File: config.mk
export PLATFORM = asap7
export DESIGN_NAME = ripple_cnt_ctrl
export DESIGN_NICKNAME = d
export VERILOG_FILES = /design/src/rtl/cnt_ctrl_pkg.sv /design/src/rtl/cnt_ctrl_shadow.sv /design/src/rtl/ripple_cnt_ctrl.sv
export SDC_FILE = /design/constraint.sdc
export NUM_CORES = 1
export LEC_CHECK = 0
export BUFFER_PORTS_ARGS = -buffer_cell BUFx2_ASAP7_75t_R
export CAP_MARGIN = 20
export CORE_MARGIN = 0.5
export CORE_UTILIZATION = 44
export CORNER = TC
export CTS_BUF_LIST = BUFx16f_ASAP7_75t_R
export DETAILED_ROUTE_END_ITERATION = 6
export GPL_ROUTABILITY_DRIVEN = 0
export PLACE_DENSITY = 0.71
export SLEW_MARGIN = 20
export SYNTH_ARGS = -nofsm -noshare
export SYNTH_HDL_FRONTEND = slang
export SYNTH_SLANG_ARGS = --single-unit
File: constraint.sdc
# times in ps, capacitances in fF
create_clock -name clk -period 470 [get_ports clk]
set_clock_uncertainty 20 [all_clocks]
set_input_delay 94 -clock clk [delete_from_list [all_inputs] [get_ports clk]]
set_output_delay 94 -clock clk [all_outputs]
set_load 1 [all_outputs]
File: src/rtl/cnt_ctrl_pkg.sv
// Shared types and constants for the ripple counter sequencer.
package cnt_ctrl_pkg;

    localparam int SETTLE_W = 4;

    typedef enum logic [1:0] {
        IDLE   = 2'd0,
        SETTLE = 2'd1,
        RUN    = 2'd2,
        DONE   = 2'd3
    } state_t;

endpackage

File: src/rtl/cnt_ctrl_shadow.sv
// Modulo 2^SIZE up/down register that tracks the expected ripple counter value.
module cnt_ctrl_shadow #(
    parameter int SIZE = 4
) (
    input  logic            clk,
    input  logic            rst_n,
    input  logic            en,
    input  logic            up,
    output logic [SIZE-1:0] q
);

    always_ff @(posedge clk or negedge rst_n) begin
        if (!rst_n) begin
            q <= '0;
        end else if (en) begin
            q <= up ? q + SIZE'(1) : q - SIZE'(1);
        end
    end

endmodule

File: src/rtl/ripple_cnt_ctrl.sv
// Command sequencer for the JK ripple up/down counter with direction-change settle window.
// Optional shadow counter is built when CNT_CTRL_SHADOW_EN is defined.
module ripple_cnt_ctrl
    import cnt_ctrl_pkg::*;
#(
    parameter int SIZE       = 4,
    parameter int STEP_W     = 8,
    parameter int SETTLE_CYC = 2
) (
    input  logic              clk,
    input  logic              rst_n,
    input  logic              cmd_valid,
    output logic              cmd_ready,
    input  logic              cmd_up,
    input  logic [STEP_W-1:0] cmd_steps,
    input  logic              abort,
    output logic              cnt_en,
    output logic              cnt_up,
    output logic              busy,
    output logic              done,
    output logic              done_aborted,
    output logic [SIZE-1:0]   shadow_q
);

    state_t              state;
    state_t              state_d;
    logic [STEP_W-1:0]   steps_left;
    logic [STEP_W-1:0]   steps_d;
    logic [SETTLE_W-1:0] settle_cnt;
    logic [SETTLE_W-1:0] settle_d;
    logic                up_d;
    logic                aborted_d;

    // Handshake: a command transfers on any rising edge where cmd_valid && cmd_ready;
    // cmd_ready is high only in IDLE, and cmd_up/cmd_steps are captured on that edge.
    assign cmd_ready = (state == IDLE);

    always_comb begin
        state_d   = state;
        steps_d   = steps_left;
        settle_d  = settle_cnt;
        up_d      = cnt_up;
        aborted_d = 1'b0;
        case (state)
            IDLE: begin
                if (cmd_valid) begin
                    steps_d = cmd_steps;
                    if (cmd_up != cnt_up) begin
                        state_d  = SETTLE;
                        up_d     = cmd_up;
                        settle_d = SETTLE_W'(SETTLE_CYC - 1);
                    end else if (cmd_steps != '0) begin
                        state_d = RUN;
                    end else begin
                        state_d = DONE;
                    end
                end
            end
            SETTLE: begin
                if (abort) begin
                    state_d   = DONE;
                    aborted_d = 1'b1;
                end else if (settle_cnt == '0) begin
                    state_d = (steps_left != '0) ? RUN : DONE;
                end else begin
                    settle_d = settle_cnt - SETTLE_W'(1);
                end
            end
            RUN: begin
                if (abort) begin
                    state_d   = DONE;
                    aborted_d = 1'b1;
                end else begin
                    steps_d = steps_left - STEP_W'(1);
                    if (steps_left <= STEP_W'(1)) begin
                        state_d = DONE;
                    end
                end
            end
            DONE: begin
                state_d = IDLE;
            end
            default: begin
                state_d = IDLE;
            end
        endcase
    end

    // Outputs are registered from the next state so they line up with the state they describe.
    always_ff @(posedge clk or negedge rst_n) begin
        if (!rst_n) begin
            state        <= IDLE;
            steps_left   <= '0;
            settle_cnt   <= '0;
            cnt_up       <= 1'b1;
            cnt_en       <= 1'b0;
            busy         <= 1'b0;
            done         <= 1'b0;
            done_aborted <= 1'b0;
        end else begin
            state        <= state_d;
            steps_left   <= steps_d;
            settle_cnt   <= settle_d;
            cnt_up       <= up_d;
            cnt_en       <= (state_d == RUN);
            busy         <= (state_d != IDLE);
            done         <= (state_d == DONE);
            done_aborted <= aborted_d;
        end
    end

`ifdef CNT_CTRL_SHADOW_EN
    cnt_ctrl_shadow #(
        .SIZE (SIZE)
    ) u_shadow (
        .clk   (clk),
        .rst_n (rst_n),
        .en    (cnt_en),
        .up    (cnt_up),
        .q     (shadow_q)
    );
`else
    assign shadow_q = '0;
`endif

endmodule

==> impl_metrics.py <==
metrics = {
    "clocking": {
        "post_cts_resize_count": 0,
        "cts_setup_buffers": 0,
        "clock-sinks": 19,
        "htree_levels": 1,
        "insertion_delay_ps": 36,
        "cts_root_buffer": "BUFx16f",
        "cts_tree": "built",
        "clk_pin_slew_worst_paths_ps": 10,
        "cts_buffer_depth": 2,
        "holdBufCountCts": 0,
        "cts-buffers-inserted": 3,
    },
    "drt": {
        "route.m3.wl_um": 161,
        "vias": 1353,
        "ant_nets": 0,
        "wl_m4_um": 25,
        "drcViolationCount": 0,
        "post_drt_wl_per_cell_um": 1.516,
        "m2_length_um": 124,
        "viasPerCell": 6.293,
        "first_pass_iters": 2,
        "initialDrtViolationCount": 52,
        "wl_um": 326,
    },
    "critical_path": {
        "crit_fanout": 13,
        "criticalPathCategory": "reg2reg",
        "critPathCaptureType": "register",
        "crit_path_cell_trace": "INVx1 -> OR4x1 -> NAND2x1 -> OA21x2",
        "max_stage_delay_ps": 106,
        "arrival_ps": 339,
        "crit_required_ps": 470,
        "startpoint_type": "register",
        "slowest_stage": "DFFASRHQNx1",
    },
    "timing": {
        "tns_ps": 0,
        "period_share_pct": 72.28,
        "fin_crit_ps": 339.7,
        "setup_viol": 0,
        "finalHoldViolations": 0,
        "slew_headroom_pct": 52.34,
        "worst_slew_pin_slew_ps": 152.5,
        "hold_slack_ps": 35.19,
        "fmax_mhz": 2944,
        "slew_violations": 0,
        "grt_setup_unrepaired": "false",
    },
    "placement": {
        "hpwl_um": 247.7,
        "io_buffers": 18,
    },
    "global_routing": {
        "grt_max_degree": 20,
        "grt_pass1_wl_um": 548,
        "overflow": 0,
        "grt_pass1_vias": 1281,
        "grt_usage_pct": 7.550,
    },
    "floorplanning": {
        "die_x_um": 7.461,
        "row_count": 23,
        "coreArea_um2": 39.57,
        "initial_utilization_pct": 46.43,
        "die_area_um2": 55.67,
        "die_height_um": 7.461,
        "io_pins": 23,
    },
    "finish": {
        "drive_gt1_share_pct": 28.40,
        "fill_cells": 221,
        "antennaDiodeCount": 0,
        "final_nets": 183,
        "area_growth_pct": 18.89,
        "final_util_pct": 55.20,
    },
    "pwr": {
        "ir_drop_mv": 3.890,
        "p_leak_uw": 0.01416,
        "p_per_area_nw_per_um2": 15020,
    },
    "job": {
        "cap_violations": 0,
    },
    "logic_synthesis": {
        "synth_seq_cells": 19,
        "avgSynthCellArea_um2": 0.1351,
        "async_flop_share_pct": 100.0,
        "yosysWarnings": 1,
        "syn_inst": 136,
        "synth_cell_types": 34,
        "synth_flop_cell": "DFFASRHQNx1",
        "netlist_area_um2": 18.37,
        "yosysSeqAreaShare_pct": 39.21,
    },
    "worst_hold_path": {
        "hold_class": "reg2reg",
    },
    "status": {
        "status": "finished, final reports clean",
    },
}
==> logic make-up (layout without fill, tap and decap cells) <==
logic type | count (synthesis) | after routing | share of synthesized area [%]
buf+inv | 26 | 38 | 10.00
flops | 19 | 19 | 39.21
xor+xnor | 1 | 1 | 0.8730
other cells | 2 | 23 | 0.4762
compound gates | 42 | 42 | 25.71
simple gates | 46 | 46 | 23.73
==> stage by stage <==
step           instance area, um2  cells  power (uW)  setup WS [ps]
2_1_floorplan               19.29    157       253.9          202.0
3_3_place_gp                20.82    211       261.2          141.5
3_5_place_dp                20.82    211       263.7          135.5
4_1_cts                     21.84    215       328.2          134.1
5_1_grt                     21.84    215       339.7          124.1
6_report                    21.84    215       328.1          130.3
==> layer usage <==
layer,share of wire [%],GRT usage (%),vias to the layer above
M1,-,-,518
M2,38,17.87,749
M3,49,14.74,66
M4,7.7,1.697,20
M5,4.3,2.720,0
M6,0,0,0
M7,0,0,-
==> state kept, by name, summed over array words and instances, names as in the netlist <==
signal        cells
busy              1
cnt_en            1
cnt_up            1
done              1
done_aborted      1
settle_cnt        4
state             2
steps_left        8
==> worst paths after layout <==
| check | start | to | slack, ps | cells past startpoint |
|---|---|---|---|---|
| max in group asynchronous | rst_n | cnt_up$_DFFE_PN1P_ | 335 | 1 |
| worst max register to register | state[1]$_DFF_PN0_ | settle_cnt[0]$_DFFE_PN0P_ | 130 | 4 |
| worst min register to register | settle_cnt[3]$_DFFE_PN0P_ | settle_cnt[3]$_DFFE_PN0P_ | 35 | 1 |
| worst max-delay path | state[1]$_DFF_PN0_ | settle_cnt[0]$_DFFE_PN0P_ | 130 | 4 |
| worst min-delay path | settle_cnt[3]$_DFFE_PN0P_ | settle_cnt[3]$_DFFE_PN0P_ | 35 | 1 |
| min in group asynchronous | rst_n | settle_cnt[3]$_DFFE_PN0P_ | 50 | 1 |
==> power by group <==
part	leakage [uW]	switching, uW	internal, uW
registers	0.00331	34.0	79.4
clock network	0.00159	19.8	44.7
logic	0.00927	75.6	74.5
==> Yosys cell counts, types with 3 or more instances <==
| library cell | number | area, um2 |
|---|---|---|
| DFFASRHQNx1 | 19 | 7.203 |
| INVx1 | 15 | 0.6561 |
| OA21x2 | 9 | 0.9185 |
| NOR2x1 | 3 | 0.2624 |
| OAI21x1 | 6 | 0.6998 |
| NAND2x1 | 6 | 0.5249 |
| AO21x1 | 10 | 0.8748 |
| AND3x1 | 6 | 0.5249 |
| OR4x1 | 5 | 0.5103 |
| AND2x2 | 6 | 0.5249 |
| OA211x2 | 3 | 0.3499 |
| OR3x1 | 7 | 0.6124 |
| AOI21x1 | 8 | 0.9331 |
| BUFx2 | 5 | 0.3645 |
| AND4x1 | 6 | 0.6124 |
==> critical path: cells and delay by family (launching register included) <==
| kind | cells | cell delay (ps) |
|---|---|---|
| AO/OA/AOI/OAI | 1 | 29 |
| buffers and inverters | 1 | 71 |
| flip-flops | 1 | 106 |
| AND/OR/NAND/NOR | 2 | 95 |
==> cells in the final DEF (no fill, tap or decap) <==
| cell type | n |
|---|---|
| OAI21x1 | 6 |
| AND3x1 | 6 |
| AO22x1 | 2 |
| AOI21x1 | 8 |
| BUFx16f | 3 |
| TIEHIx1 | 19 |
| OR3x1 | 7 |
| OAI22x1 | 1 |
| OA211x2 | 3 |
| OR4x1 | 5 |
| NAND2x1 | 6 |
| INVx1 | 15 |
| AND2x2 | 6 |
| AOI211x1 | 1 |
| OR5x1 | 1 |
| DFFASRHQNx1 | 19 |
| INVx2 | 2 |
| OR4x2 | 1 |
| OR2x2 | 2 |
| AO21x1 | 10 |
| XNOR2x2 | 1 |
| OA21x2 | 9 |
| TIELOx1 | 4 |
| AND5x1 | 1 |
| AND4x2 | 1 |
| BUFx2 | 18 |
| AND2x4 | 1 |
| OA31x2 | 1 |
| NOR2x1 | 3 |
| AOI22x1 | 1 |
| AND4x1 | 6 |
==> area by class of cell <==
class | count | area [um2] | share of cell area [%]
Tie cell | 23 | 1.006 | 4.606
Clock buffer | 3 | 0.9623 | 4.406
Multi-Input combinational cell | 89 | 9.244 | 42.32
Sequential cell | 19 | 7.203 | 32.98
Tap cell | 46 | 1.341 | 6.142
Timing Repair Buffer | 18 | 1.312 | 6.008
Inverter | 16 | 0.7144 | 3.271
Clock inverter | 1 | 0.05832 | 0.2670
No activity file was read; power rests on OpenSTA's default activity.
